==> src/rtl/uart_const_pkg.sv <==
// uart_const_pkg: register offsets, STAT/CTRL bit indices and TX FSM encoding shared by the UART TX block.
package uart_const_pkg;
  localparam logic [11:0] UART_DATA_OFFSET = 12'h000;
  localparam logic [11:0] UART_STAT_OFFSET = 12'h004;
  localparam logic [11:0] UART_CTRL_OFFSET = 12'h008;
  localparam logic [11:0] UART_BAUD_OFFSET = 12'h00C;
  localparam logic [1:0] UART_DATA_WORD = UART_DATA_OFFSET[3:2];
  localparam logic [1:0] UART_STAT_WORD = UART_STAT_OFFSET[3:2];
  localparam logic [1:0] UART_CTRL_WORD = UART_CTRL_OFFSET[3:2];
  localparam logic [1:0] UART_BAUD_WORD = UART_BAUD_OFFSET[3:2];
  localparam int STAT_FULL     = 0;
  localparam int STAT_ACTIVE   = 1;
  localparam int STAT_INT_PEND = 2;
  localparam int STAT_OVERRUN  = 3;
  localparam int CTRL_TX_EN    = 0;
  localparam int CTRL_INT_EN   = 1;
  typedef enum logic [1:0] {
    ST_IDLE  = 2'd0,
    ST_START = 2'd1,
    ST_DATA  = 2'd2,
    ST_STOP  = 2'd3
  } tx_state_e;
endpackage

==> src/rtl/uart_tx_fifo.sv <==
// uart_tx_fifo: synchronous FIFO (power-of-two depth) with push/pop, full/empty flags and occupancy count.
module uart_tx_fifo #(
  parameter int unsigned DEPTH = 4,
  parameter int unsigned WIDTH = 8
) (
  input  logic                     clk_i,
  input  logic                     rst_ni,
  input  logic                     push_i,
  input  logic [WIDTH-1:0]         data_i,
  input  logic                     pop_i,
  output logic [WIDTH-1:0]         data_o,
  output logic                     full_o,
  output logic                     empty_o,
  output logic [$clog2(DEPTH):0]   count_o
);
  localparam int unsigned AW = $clog2(DEPTH);
  logic [WIDTH-1:0] mem_q [DEPTH];
  logic [AW-1:0] wr_q, rd_q;
  logic [AW:0] cnt_q;
  logic do_push, do_pop;
  assign full_o  = cnt_q == (AW+1)'(DEPTH);
  assign empty_o = cnt_q == '0;
  assign count_o = cnt_q;
  assign data_o  = mem_q[rd_q];
  assign do_push = push_i & ~full_o;
  assign do_pop  = pop_i & ~empty_o;
  always_ff @(posedge clk_i) begin
    if (do_push) mem_q[wr_q] <= data_i;
  end
  always_ff @(posedge clk_i) begin
    if (!rst_ni) begin
      wr_q  <= '0;
      rd_q  <= '0;
      cnt_q <= '0;
    end else begin
      if (do_push) wr_q <= wr_q + AW'(1);
      if (do_pop) rd_q <= rd_q + AW'(1);
      cnt_q <= cnt_q + (AW+1)'(do_push) - (AW+1)'(do_pop);
    end
  end
endmodule

==> src/rtl/uart_apb_tx.sv <==
// uart_apb_tx: APB-slave 8N1 UART transmitter with programmable bit period and frame-done interrupt.
// Define UART_TX_FIFO_EN for a FIFO_DEPTH-entry TX FIFO; otherwise a single holding register is used.
module uart_apb_tx #(
  parameter logic [15:0] DEFAULT_DIV = 16'd433,
  parameter int unsigned FIFO_DEPTH  = 4
) (
  input  logic        CLK,
  input  logic        RESETn,
  input  logic        PSEL,
  input  logic        PENABLE,
  input  logic        PWRITE,
  input  logic [11:0] PADDR,
  input  logic [31:0] PWDATA,
  output logic [31:0] PRDATA,
  output logic        PREADY,
  output logic        TXD,
  output logic        TX_INT
);
  import uart_const_pkg::*;
  tx_state_e state_q, state_d;
  logic [15:0] cnt_q, cnt_d, baud_q;
  logic [2:0] bit_q, bit_d;
  logic [7:0] sh_q, sh_d, q_data;
  logic [1:0] ctrl_q;
  logic [31:0] prdata_q, rdata;
  logic int_q, ovr_q, int_set, load, can_load, bit_end;
  logic q_full, q_empty, wr_acc, data_wr, stat_wr, push, drop;
  logic unused_bits;
  assign wr_acc  = PSEL & PENABLE & PWRITE;
  assign data_wr = wr_acc & (PADDR[3:2] == UART_DATA_WORD);
  assign stat_wr = wr_acc & (PADDR[3:2] == UART_STAT_WORD);
  assign push    = data_wr & ~q_full;
  assign drop    = data_wr & q_full;
  assign unused_bits = ^{PADDR[11:4], PADDR[1:0], PWDATA[31:16]};
`ifdef UART_TX_FIFO_EN
  logic [$clog2(FIFO_DEPTH):0] q_count;
  logic unused_count;
  assign unused_count = ^q_count;
  uart_tx_fifo #(.DEPTH(FIFO_DEPTH), .WIDTH(8)) u_fifo (
    .clk_i(CLK), .rst_ni(RESETn), .push_i(push), .data_i(PWDATA[7:0]), .pop_i(load),
    .data_o(q_data), .full_o(q_full), .empty_o(q_empty), .count_o(q_count)
  );
`else
  logic [7:0] hold_q;
  logic full_q;
  logic unused_depth;
  assign unused_depth = ^FIFO_DEPTH;
  always_ff @(posedge CLK) begin
    if (!RESETn) begin
      hold_q <= '0;
      full_q <= 1'b0;
    end else begin
      if (push) hold_q <= PWDATA[7:0];
      full_q <= push | (full_q & ~load);
    end
  end
  assign q_data  = hold_q;
  assign q_full  = full_q;
  assign q_empty = ~full_q;
`endif
  assign can_load = ~q_empty & ctrl_q[CTRL_TX_EN];
  assign bit_end  = cnt_q == '0;
  always_comb begin
    state_d = state_q;
    cnt_d   = bit_end ? cnt_q : cnt_q - 16'd1;
    bit_d   = bit_q;
    sh_d    = sh_q;
    load    = 1'b0;
    int_set = 1'b0;
    case (state_q)
      ST_IDLE:  load = can_load;
      ST_START: if (bit_end) begin
        state_d = ST_DATA;
        cnt_d   = baud_q;
        bit_d   = '0;
      end
      ST_DATA:  if (bit_end) begin
        state_d = (bit_q == 3'd7) ? ST_STOP : ST_DATA;
        cnt_d   = baud_q;
        bit_d   = bit_q + 3'd1;
        sh_d    = sh_q >> 1;
      end
      default:  if (bit_end) begin
        int_set = 1'b1;
        load    = can_load;
        state_d = ST_IDLE;
      end
    endcase
    if (load) begin
      state_d = ST_START;
      cnt_d   = baud_q;
      sh_d    = q_data;
    end
  end
  always_ff @(posedge CLK) begin
    if (!RESETn) begin
      state_q <= ST_IDLE;
      cnt_q   <= '0;
      bit_q   <= '0;
      sh_q    <= '0;
    end else begin
      state_q <= state_d;
      cnt_q   <= cnt_d;
      bit_q   <= bit_d;
      sh_q    <= sh_d;
    end
  end
  always_comb begin
    rdata = '0;
    case (PADDR[3:2])
      UART_STAT_WORD: begin
        rdata[STAT_FULL]     = q_full;
        rdata[STAT_ACTIVE]   = state_q != ST_IDLE;
        rdata[STAT_INT_PEND] = int_q;
        rdata[STAT_OVERRUN]  = ovr_q;
      end
      UART_CTRL_WORD: rdata[1:0] = ctrl_q;
      UART_BAUD_WORD: rdata[15:0] = baud_q;
      default: rdata = '0;
    endcase
  end
  // Frame-done and drop events outrank a same-cycle write-1-to-clear.
  always_ff @(posedge CLK) begin
    if (!RESETn) begin
      ctrl_q   <= '0;
      baud_q   <= DEFAULT_DIV;
      int_q    <= 1'b0;
      ovr_q    <= 1'b0;
      prdata_q <= '0;
    end else begin
      if (wr_acc && PADDR[3:2] == UART_CTRL_WORD) ctrl_q <= PWDATA[1:0];
      if (wr_acc && PADDR[3:2] == UART_BAUD_WORD) baud_q <= PWDATA[15:0];
      int_q <= int_set | (int_q & ~(stat_wr & PWDATA[STAT_INT_PEND]));
      ovr_q <= drop | (ovr_q & ~(stat_wr & PWDATA[STAT_OVERRUN]));
      if (PSEL && !PENABLE) prdata_q <= PWRITE ? '0 : rdata;
    end
  end
  assign PRDATA = prdata_q;
  assign PREADY = 1'b1;
  assign TXD    = (state_q == ST_START) ? 1'b0 : (state_q == ST_DATA) ? sh_q[0] : 1'b1;
  assign TX_INT = int_q & ctrl_q[CTRL_INT_EN];
endmodule
==> config.mk <==
export PLATFORM = asap7
export DESIGN_NAME = uart_apb_tx
export DESIGN_NICKNAME = d
export VERILOG_FILES = /design/src/rtl/uart_const_pkg.sv /design/src/rtl/uart_tx_fifo.sv /design/src/rtl/uart_apb_tx.sv
export SDC_FILE = /design/constraint.sdc
export NUM_CORES = 1
export LEC_CHECK = 0
export BUFFER_PORTS_ARGS = -buffer_cell BUFx2_ASAP7_75t_R
export CORE_UTILIZATION = 25
export CORNER = TC
export DETAILED_ROUTE_END_ITERATION = 12
export PLACE_DENSITY = 0.55
export SLEW_MARGIN = 20
export SYNTH_ARGS = -nofsm -noshare
export SYNTH_HDL_FRONTEND = slang
export SYNTH_SLANG_ARGS = --single-unit
==> constraint.sdc <==
# times in ps, capacitances in fF
create_clock -name CLK -period 284 [get_ports CLK]
set_input_delay 14.2 -clock CLK [delete_from_list [all_inputs] [get_ports CLK]]
set_output_delay 14.2 -clock CLK [all_outputs]
set_load 1 [all_outputs]
==> results.md, run 1 <==
* Vias per inst at 6.123
* DRC at 0
* Top Ports at 84
* M4 usage at 0.01913
* Seq/Total Area, Yosys at 0.4072
* # placed instances at 537
* Leak at 57.15 nW
* Core area at 207.9 sq um
* Share of the synthesized area in the top cell type at 0.4072
* Synthesis-stage register bit count at 74
* Reg2Reg Depth at 6
* Simple logic cell fraction of the synthesized area at 0.2121
* Comb pwr share at 0.352
* Post-synthesis instance total at 397
* GR Layer Usage M2 at 0.1092
* Min-Delay Endpoint: hold_q[5]
* Wire length on M3 at 472 microns
* GR Util M3 at 0.08347
* Reg2reg setup slack at 12 ps
* Cell area after layout at 61.97 sq um
* Share of cells above drive strength 1 at 0.4121
* Main combinational cell family by area after synthesis: compound AO/OA/AOI/OAI gates
* Via count of the routed design at 3576
* CTS tree: built
* CTS max path bufs at 2
* Row cnt at 53
* Most common cell in the synthesized netlist: DFFHQNx1
* CTS buffer count at 9
* Psw at 0.2774 mW
* Tot GR Track Use at 0.04559
* Number of iterations in the first detailed-routing pass at 3
* GRT Residual Overflow at 0
* Slowest-stage cell, CP: DFFHQNx1
* Clk slew on worst S/H paths at 22 ps
* Max Slew Vio Count at 0
* H-tree depth at 3
* XOR/XNOR Fraction of Synth Area at 0.03659
* 1st-iter DRT viols at 67
* Internal cell power at 0.6251 mW
* Largest net degree at the start of global routing at 33
* Final period utilization at 0.9590
* Crit-path max FO at 13
* Startpoint types: register
* VDD IR max at 5.290 mV
* Placed Area at 57.96 sq um
* First-pass GRT wire length at 1.639 mm
* Distinct cell type count after synthesis at 41
* Final min period at 272.4 ps
* Least-Margin Pin Slew at 117.7 ps
* Max-slew headroom at 0.6321
* Post-synth top area cell: DFFHQNx1
* Ant diodes at 0
* Primary FF master, synth: DFFHQNx1
* Clock Power Share at 0.229
* Worst Hold Class: primary input to register
* Max Cap Violations at 0
* Worst Path Required at 332 ps
* Fillers at 952
* Tot Pwr at 0.9026 mW
* Die area at 274.2 sq um
* Layout Nets at 522
* Status: completed
* Final ANT Viol Nets at 0
* Compound-Gate Fraction of Synth Area at 0.2415
* Synth cell count leaders: DFFHQNx1 (74), INVx1 (44), NAND2x1 (34), BUFx2 (30), OAI22x1 (26)
* Asr flop ratio synth at 0
* Height of the chip at 16.56 microns
* Syn-to-layout area delta at 16.92%
* Hold Crit Depth at 3
* Dominant cells by area after synthesis: DFFHQNx1 (41%), OAI22x1 (7.2%), NAND2x1 (5.6%)
* Worst Skew at 4.071 ps
* Pre-CTS WS at 9.702 ps
* CTS sink count at 74
* Fin. Hold Viols at 0
* Worst setup margin at 11.64 ps
* Detail Placement HPWL at 741.6 microns
* Vias in the first global route at 3410
* Placer congestion estimate at 0.5089
* Switching Fraction at 0.3073
* Synth Cell Area at 53.00 sq um
* Post-CTS sizing at 0
* Crit Reg-Reg Endpoint: cnt_q[2]
* Routed len/inst at 1.755 microns
* Syn avg cell area at 0.1335 sq um
* CP Capture Type: register
* Final setup viols at 0
* M2 Wirelength at 458 microns
* CP peak stage delay at 60 ps
* Clock root cell: BUFx4
* GRT Max-Usage Layer: M2
* Routed WL at 1.025 mm
* Hold Path Origin: PWDATA[5]
* YS warnings at 1
* Adder-Cell Fraction of Synth Area at 0
* Pwr/cell area at 14570 nW/um^2
* Clk Latency, worst-skew pair at 63 ps
* Fmax at 3672 MHz
* Cells along the critical path: BUFx3 > AND3x1 > AND5x2 > OA22x2 > NAND2x2 > OAI22x1
* I/O Buffers at 40
* Type of the worst setup path: register to register
* Worst R2R Start: cnt_q[8]
* Final non-filler cell total at 584
* Post-route setup TNS at 0 ps
* Starting Density at 0.2550
* RSZ-0062 raised after global routing: false
* Die X-Extent at 16.56 microns
* Critical Path AT at 320 ps
* Wire length on M4 at 70 microns
* Seq pwr share at 0.419
==> stage by stage <==
stage,util,hold slack [ps]
2_1_floorplan,-,33.60
3_3_place_gp,0.2788,50.49
3_5_place_dp,0.2788,50.06
4_1_cts,0.2961,1.114
5_1_grt,0.2981,0.1577
6_report,0.2981,2.545
==> routing by layer <==
metal  part of all wire  vias to the layer above
M4                0.068                       31
M6                    0                        0
M1                    -                     1478
M3                 0.46                      134
M2                 0.45                     1933
M5                0.022                        0
M7                    0                        -
==> cell usage in the layout, fill, tap and decap left out, types with 10 or more instances in the layout <==
cell type,synthesis,layout
AND2x2,20,20
AND3x1,21,21
AO21x1,19,19
BUFx2,30,71
BUFx3,5,21
DFFHQNx1,74,74
INVx1,44,44
NAND2x1,34,34
NOR2x1,11,12
OA211x2,25,25
OAI22x1,26,26
TIELOx1,1,16
XOR2x2,10,10
==> final cells by class <==
| cell class | count | area, sq um | share of cell area |
|---|---|---|---|
| clock inverters | 1 | 0.07290 | 0.001176 |
| clock buffers | 15 | 1.618 | 0.02612 |
| repair buffers | 89 | 6.867 | 0.1108 |
| well taps | 106 | 3.091 | 0.04988 |
| tie cells | 17 | 0.7436 | 0.01200 |
| multi-input cells | 238 | 26.07 | 0.4207 |
| flip-flops and latches | 74 | 21.58 | 0.3482 |
| inverters | 44 | 1.925 | 0.03106 |
==> power groups by stage <==
stage                     clock, mW  sequential [mW]  combinational (mW)
final                         0.207            0.378               0.318
after detailed placement          0            0.393               0.306
after global routing          0.218            0.380               0.334
after global placement            0            0.392               0.305
after CTS                     0.210            0.379               0.314
after floorplan                   0            0.396               0.256
==> worst max-delay path by stage <==
stage	startpoint	to	cells after the start
floorplan	cnt_q[0]	cnt_q[13]	5
global placement	cnt_q[9]	cnt_q[13]	5
detailed placement	cnt_q[9]	cnt_q[13]	5
CTS	cnt_q[9]	cnt_q[13]	5
global route	cnt_q[3]	cnt_q[9]	5
finish	cnt_q[8]	cnt_q[2]	6
==> sequential cells by signal, summed over array words and instances, names as in the netlist <==
name and count:
PRDATA 16, baud_q 16, bit_q 3, cnt_q 16
ctrl_q 2, full_q 1, hold_q 8, int_q 1
ovr_q 1, sh_q 8, state_q 2
==> kinds of logic (layout without fill, tap and decap cells) <==
group	after synthesis	in the layout
AOI/OAI and AO/OA	107	107
xor gates and xnor gates	12	12
buffers and inverters	84	149
DFF	74	74
other	2	17
and+or+nand+nor	118	119
==> what timing repair did <==
item                                   4_1_cts  5_1_grt
setup endpoints to repair                    0        2
setup buffers                                0        3
hold buffers                                26        1
endpoints found under the hold margin       28        2
==> critical path: cells and delay by family, from the launching register on <==
family	cells	cell delay [ps]
DFF	1	60
and+or+nand+nor	3	115
buffers and inverters	1	25
AOI/OAI and AO/OA	2	54
Note: power is estimated with default switching activity, not from simulation.
==> run 2: changes to the inputs <==
CELL_PAD_IN_SITES_DETAIL_PLACEMENT = 1   (was default)
CELL_PAD_IN_SITES_GLOBAL_PLACEMENT = 1   (was default)
PLACE_DENSITY = 0.64   (was 0.55)
==> run 2 against run 1 <==
  * Final cell count increased by 1.5%
  * Wire length grew 7.3%
  * Critical path depth shrank 1
  * Die area did not move
  * Power increased by 0.25%
  * Via count up 3.1%
  * Critical path type unchanged
  * Highest routed layer unchanged
==> results.md, run 2 (synthesized netlist as in run 1, its figures left out) <==
* Fillers at 1159 (+22%)
* # placed instances at 538 (+0.19%)
* Max-slew headroom at 0.6395 (+0.007379)
* Wire length on M4 at 64 microns (-8.6%)
* Psw at 0.2865 mW (+3.3%)
* Share of cells above drive strength 1 at 0.4230 (+0.01086)
* Leading cell types in the layout, fill and taps excluded: BUFx2 (77), DFFHQNx1 (74), INVx1 (44)
* Die X-Extent at 16.56 microns (unchanged)
* Footprint of the multi-input gates at 26.07 sq um (unchanged)
* Post-CTS sizing at 0 (unchanged)
* Clk Latency, worst-skew pair at 65 ps (+2 ps)
* VDD IR max at 3.853 mV (-27%)
* Clk slew on worst S/H paths at 24 ps (+2 ps)
* Starting Density at 0.2550 (unchanged)
* First-pass GRT wire length at 1.757 mm (+7.2%)
* I/O Buffers at 40 (unchanged)
* Routed len/inst at 1.855 microns (+5.7%)
* Syn-to-layout area delta at 18.24%
* Detail Placement HPWL at 792.9 microns (+6.9%)
* Pwr/cell area at 14440 nW/um^2 (-0.87%)
* Clock Power Share at 0.227 (-0.002)
* Pre-CTS WS at 4.942 ps (-4.761 ps)
* Critical Path AT at 324 ps (+3 ps)
* CTS sink count at 74 (unchanged)
* Largest net degree at the start of global routing at 33 (unchanged)
* Worst Path Required at 335 ps (+3 ps)
* CTS tree: built
* Row cnt at 53 (unchanged)
* CP Capture Type: register
* Max Cap Violations at 0 (unchanged)
* CTS max path bufs at 2 (unchanged)
* Final ANT Viol Nets at 0 (unchanged)
* GRT Max-Usage Layer: M2
* M2 Wirelength at 493 microns (+7.6%)
* Top Ports at 84 (unchanged)
* Comb pwr share at 0.355 (+0.003)
* Startpoint types: register
* 1st-iter DRT viols at 53 (-21%)
* Fmax at 3664 MHz (-0.20%)
* Tot Pwr at 0.9049 mW (+0.25%)
* Via count of the routed design at 3687 (+3.1%)
* Final setup viols at 0 (unchanged)
* Vias in the first global route at 3559 (+4.4%)
* Reg2Reg Depth at 5 (-1)
* GR Layer Usage M2 at 0.1140 (+0.004802)
* Final period utilization at 0.9609 (+0.001888)
* Worst Hold Class: primary input to register
* Placed Area at 58.04 sq um (+0.15%)
* Seq pwr share at 0.418 (about the same)
* Final non-filler cell total at 593 (+1.5%)
* Fin. Hold Viols at 0 (unchanged)
* Final min period at 272.9 ps (+0.5362 ps)
* Tot GR Track Use at 0.04956 (+0.003964)
* Crit path from: cnt_q[4]
* Placer congestion estimate at 0.5086 (about the same)
* Type of the worst setup path: register to register
* Clock root cell: BUFx4
* Routed WL at 1.100 mm (+7.3%)
* Layout Nets at 531 (+1.7%)
* Max Slew Vio Count at 0 (unchanged)
* M4 usage at 0.02265 (+0.003517)
* GR Util M3 at 0.09231 (+0.008843)
* Storage cell area at 21.58 sq um (unchanged)
* Cell area after layout at 62.66 sq um (+1.1%)
* Most common cell after layout, fill and taps aside: BUFx2
* Wire length on M3 at 513 microns (+8.7%)
* Status: completed
* Leak at 58.00 nW (+1.5%)
* Least-Margin Pin Slew at 115.4 ps (-2.361 ps)
* Crit-path max FO at 6 (-7)
* RSZ-0062 raised after global routing: false
* Worst R2R Start: cnt_q[4]
* Ant diodes at 0 (unchanged)
* GRT Residual Overflow at 0 (unchanged)
* Hold Crit Depth at 4 (+1)
* Die area at 274.2 sq um (unchanged)
* CTS buffer count at 9 (unchanged)
* Number of iterations in the first detailed-routing pass at 3 (unchanged)
* Worst setup margin at 11.11 ps (-0.5362 ps)
* Vias per inst at 6.218 (+1.5%)
* Post-route setup TNS at 0 ps (unchanged)
* Internal cell power at 0.6183 mW (-1.1%)
* H-tree depth at 3 (unchanged)
* Worst Skew at 4.288 ps (+0.2168 ps)
* Switching Fraction at 0.3167 (+0.009324)
* Height of the chip at 16.56 microns (unchanged)
* Core area at 207.9 sq um (unchanged)
* Hold Path Origin: PSEL
* DRC at 0 (unchanged)
[run 2: cell types whose count changed in the layout (fill, tap and decap cells not counted), sizes merged]
cell / delta
BUF: +7
INV: +2
NAND2: +1
NOR2: -1
[run 2: what timing repair did]
item                                   in CTS  in global routing
endpoints found under the hold margin      31                  3
hold buffers                               34                  2
setup buffers                               1                  1
gates cloned                                0                  1
setup endpoints to repair                   1                  4
[run 2: cell type report]
class	count	share of cell area
clock buffers	13	0.02280
tie cells	17	0.01187
clock inverters	3	0.003955
inverters	44	0.03071
multi-input cells	238	0.4160
repair buffers	98	0.1210
well taps	106	0.04933
flip-flops and latches	74	0.3443
[run 2: path summary, 6_finish.rpt]
check,end,slack (ps)
max reg2reg,cnt_q[14],11
max,cnt_q[14],11
min,PRDATA[1],4
min reg2reg,cnt_q[3],56
[run 2: routing by layer]
metal,up-vias,part of all wire
M6,0,0
M7,-,0
M3,119,0.47
M1,1497,-
M5,0,0.025
M2,2035,0.45
M4,36,0.058
[run 2: stage by stage]
| stage | util | hold WS [ps] |
|---|---|---|
| after global placement | 0.2792 | 50.52 |
| after floorplan | - | 33.60 |
| after global routing | 0.3015 | 1.473 |
| after detailed placement | 0.2792 | 50.55 |
| final | 0.3015 | 4.228 |
| after CTS | 0.2996 | 0.5523 |
[run 2: critical path, cell delays in order (launching register included)]
cell      delay (ps)
DFFHQNx1          66
AND5x2            51
AND5x2            47
OA22x2            33
NAND2x1           37
OAI22x1           23
[run 2: power groups by stage]
stage                     sequential (mW)  clock [mW]  combinational, mW
after global routing                0.380       0.218              0.339
after CTS                           0.378       0.209              0.322
after floorplan                     0.396           0              0.256
after global placement              0.392           0              0.308
final                               0.378       0.206              0.321
after detailed placement            0.392           0              0.311
==> run 3: changes to the inputs <==
CORE_UTILIZATION = 44   (was 25)
PLACE_DENSITY = 0.93   (was 0.64)
==> run 3 against run 2 <==
  * Die area shrank 39%
  * Register-to-register slack lost 3 ps
  * Worst setup slack lost 2.7 ps
  * Wire length grew 0.36%
  * Sequential cell count is the same
  * Final area shrank 0.56%
  * Hold slack lost 1.6 ps
  * Highest routed layer unchanged
==> results.md, run 3 (synthesized netlist as in run 1, its figures left out) <==
* GR Layer Usage M2 at 0.1685 (+0.05447)
* Tot GR Track Use at 0.08227 (+0.03272)
* Critical Path AT at 335 ps (+11 ps)
* Syn-to-layout area delta at 17.58%
* 1st-iter DRT viols at 118 (+120%)
* Least-Margin Pin Slew at 109.1 ps (-6.234 ps)
* Startpoint types: register
* Row cnt at 40 (-25%)
* Number of iterations in the first detailed-routing pass at 4 (+1)
* M4 usage at 0.02872 (+0.006064)
* CTS sink count at 74 (unchanged)
* Cells along the critical path: AND4x1 > AND5x1 > OA21x2 > NOR2x2 > AO32x2
* Slowest-stage cell, CP: DFFHQNx1
* Final min period at 275.6 ps (+2.728 ps)
* Post-CTS sizing at 0 (unchanged)
* Leading cell types in the layout, fill and taps excluded: BUFx2 (75), DFFHQNx1 (74), INVx1 (44)
* Final ANT Viol Nets at 0 (unchanged)
* Die area at 168.4 sq um (-39%)
* Starting Density at 0.4499 (+0.1949)
* CTS max path bufs at 2 (unchanged)
* Routed len/inst at 1.957 microns (+5.5%)
* Detail Placement HPWL at 757.9 microns (-4.4%)
* GRT Residual Overflow at 0 (unchanged)
* Cell area after layout at 62.31 sq um (-0.56%)
* DRC at 0 (unchanged)
* Top Ports at 84 (unchanged)
* Max Slew Vio Count at 0 (unchanged)
* Final setup viols at 0 (unchanged)
* First-pass GRT wire length at 1.788 mm (+1.8%)
* Post-route setup TNS at 0 ps (unchanged)
* Layout Nets at 528 (-0.56%)
* GR Util M3 at 0.1777 (+0.08539)
* CP Capture Type: register
* CP Buf/Inv Count at 0 (unchanged)
* Core area at 117.8 sq um (-43%)
* Max-slew headroom at 0.6590 (+0.01948)
* Final period utilization at 0.9705 (+0.009606)
* Fin. Hold Viols at 0 (unchanged)
* Share of cells above drive strength 1 at 0.4215 (-0.001510)
* Crit-path max FO at 11 (+5)
* Largest net degree at the start of global routing at 33 (unchanged)
* Clk Latency, worst-skew pair at 64 ps (about the same)
* CP peak stage delay at 65 ps (about the same)
* Worst Skew at 5.324 ps (+1.036 ps)
* Fmax at 3628 MHz (-0.99%)
* Max Cap Violations at 0 (unchanged)
* Die X-Extent at 12.98 microns (-22%)
* Most common cell after layout, fill and taps aside: BUFx2
* Vias in the first global route at 3748 (+5.3%)
* Height of the chip at 12.98 microns (-22%)
* Type of the worst setup path: register to register
* CTS buffer count at 9 (unchanged)
* Status: completed
* Clk slew on worst S/H paths at 24 ps (about the same)
* RSZ-0062 raised after global routing: false
* Via count of the routed design at 3714 (+0.73%)
* Pwr/cell area at 15730 nW/um^2 (+8.9%)
* CTS tree: built
* H-tree depth at 3 (unchanged)
* I/O Buffers at 40 (unchanged)
* Routed WL at 1.104 mm (+0.36%)
* Fillers at 817 (-30%)
* Placer congestion estimate at 0.5440 (+7.0%)
* Leak at 58.72 nW (+1.3%)
* Largest delay share family, worst path: simple AND/OR/NAND/NOR gates
* Clock root cell: BUFx4
* Worst Path Required at 343 ps (+8 ps)
* Placed Area at 57.28 sq um (-1.3%)
* Vias per inst at 6.585 (+5.9%)
* Ant diodes at 0 (unchanged)
* Worst Hold Class: primary input to register
* Tot Pwr at 0.9800 mW (+8.3%)
* VDD IR max at 8.010 mV (+110%)
* GRT Max-Usage Layer: M3
## run 3: final cells by class
class / instances / area, sq um / area share
tie cells: 17 / 0.7436 / 0.01193
repair buffers: 96 / 7.377 / 0.1184
inverters: 44 / 1.925 / 0.03088
clock inverters: 1 / 0.07290 / 0.001170
clock buffers: 15 / 2.304 / 0.03697
well taps: 80 / 2.333 / 0.03744
flip-flops and latches: 74 / 21.58 / 0.3463
multi-input cells: 237 / 25.98 / 0.4169
## run 3: what timing repair did
action,CTS,global route
endpoints found under the setup margin,0,2
endpoints found under the hold margin,28,9
setup buffers,0,2
hold buffers,29,5
## run 3: final timing paths
kind | end | startpoint | depth (start not counted) | slack (ps)
setup / recovery | cnt_q[13] | cnt_q[10] | 5 | 8
setup reg to reg | cnt_q[13] | cnt_q[10] | 5 | 8
hold reg to reg | cnt_q[7] | baud_q[7] | 1 | 57
hold / removal | state_q[1] | RESETn | 2 | 3
## run 3: metal layers
metal	vias to the layer above	wire [microns]
M1	1489	-
M2	2013	421
M3	177	561
M4	35	86
M5	0	35
M6	0	0
M7	-	0
## run 3: metrics by stage
stage / hold slack (ps) / util / worst slack [ps] / cells
final: 2.629 / 0.5290 / 8.378 / 564
after global routing: 1.306 / 0.5290 / 1.445 / 564
after CTS: 0.4256 / 0.5244 / 3.319 / 557
after detailed placement: 50.48 / 0.4863 / 7.720 / 512
after global placement: 50.67 / 0.4863 / 10.12 / 512
after floorplan: 33.60 / - / 12.91 / 412
## run 3: power by group
part           internal [mW]  switching, mW
Clock                  0.159          0.111
Combinational          0.174          0.156
Sequential             0.355         0.0244
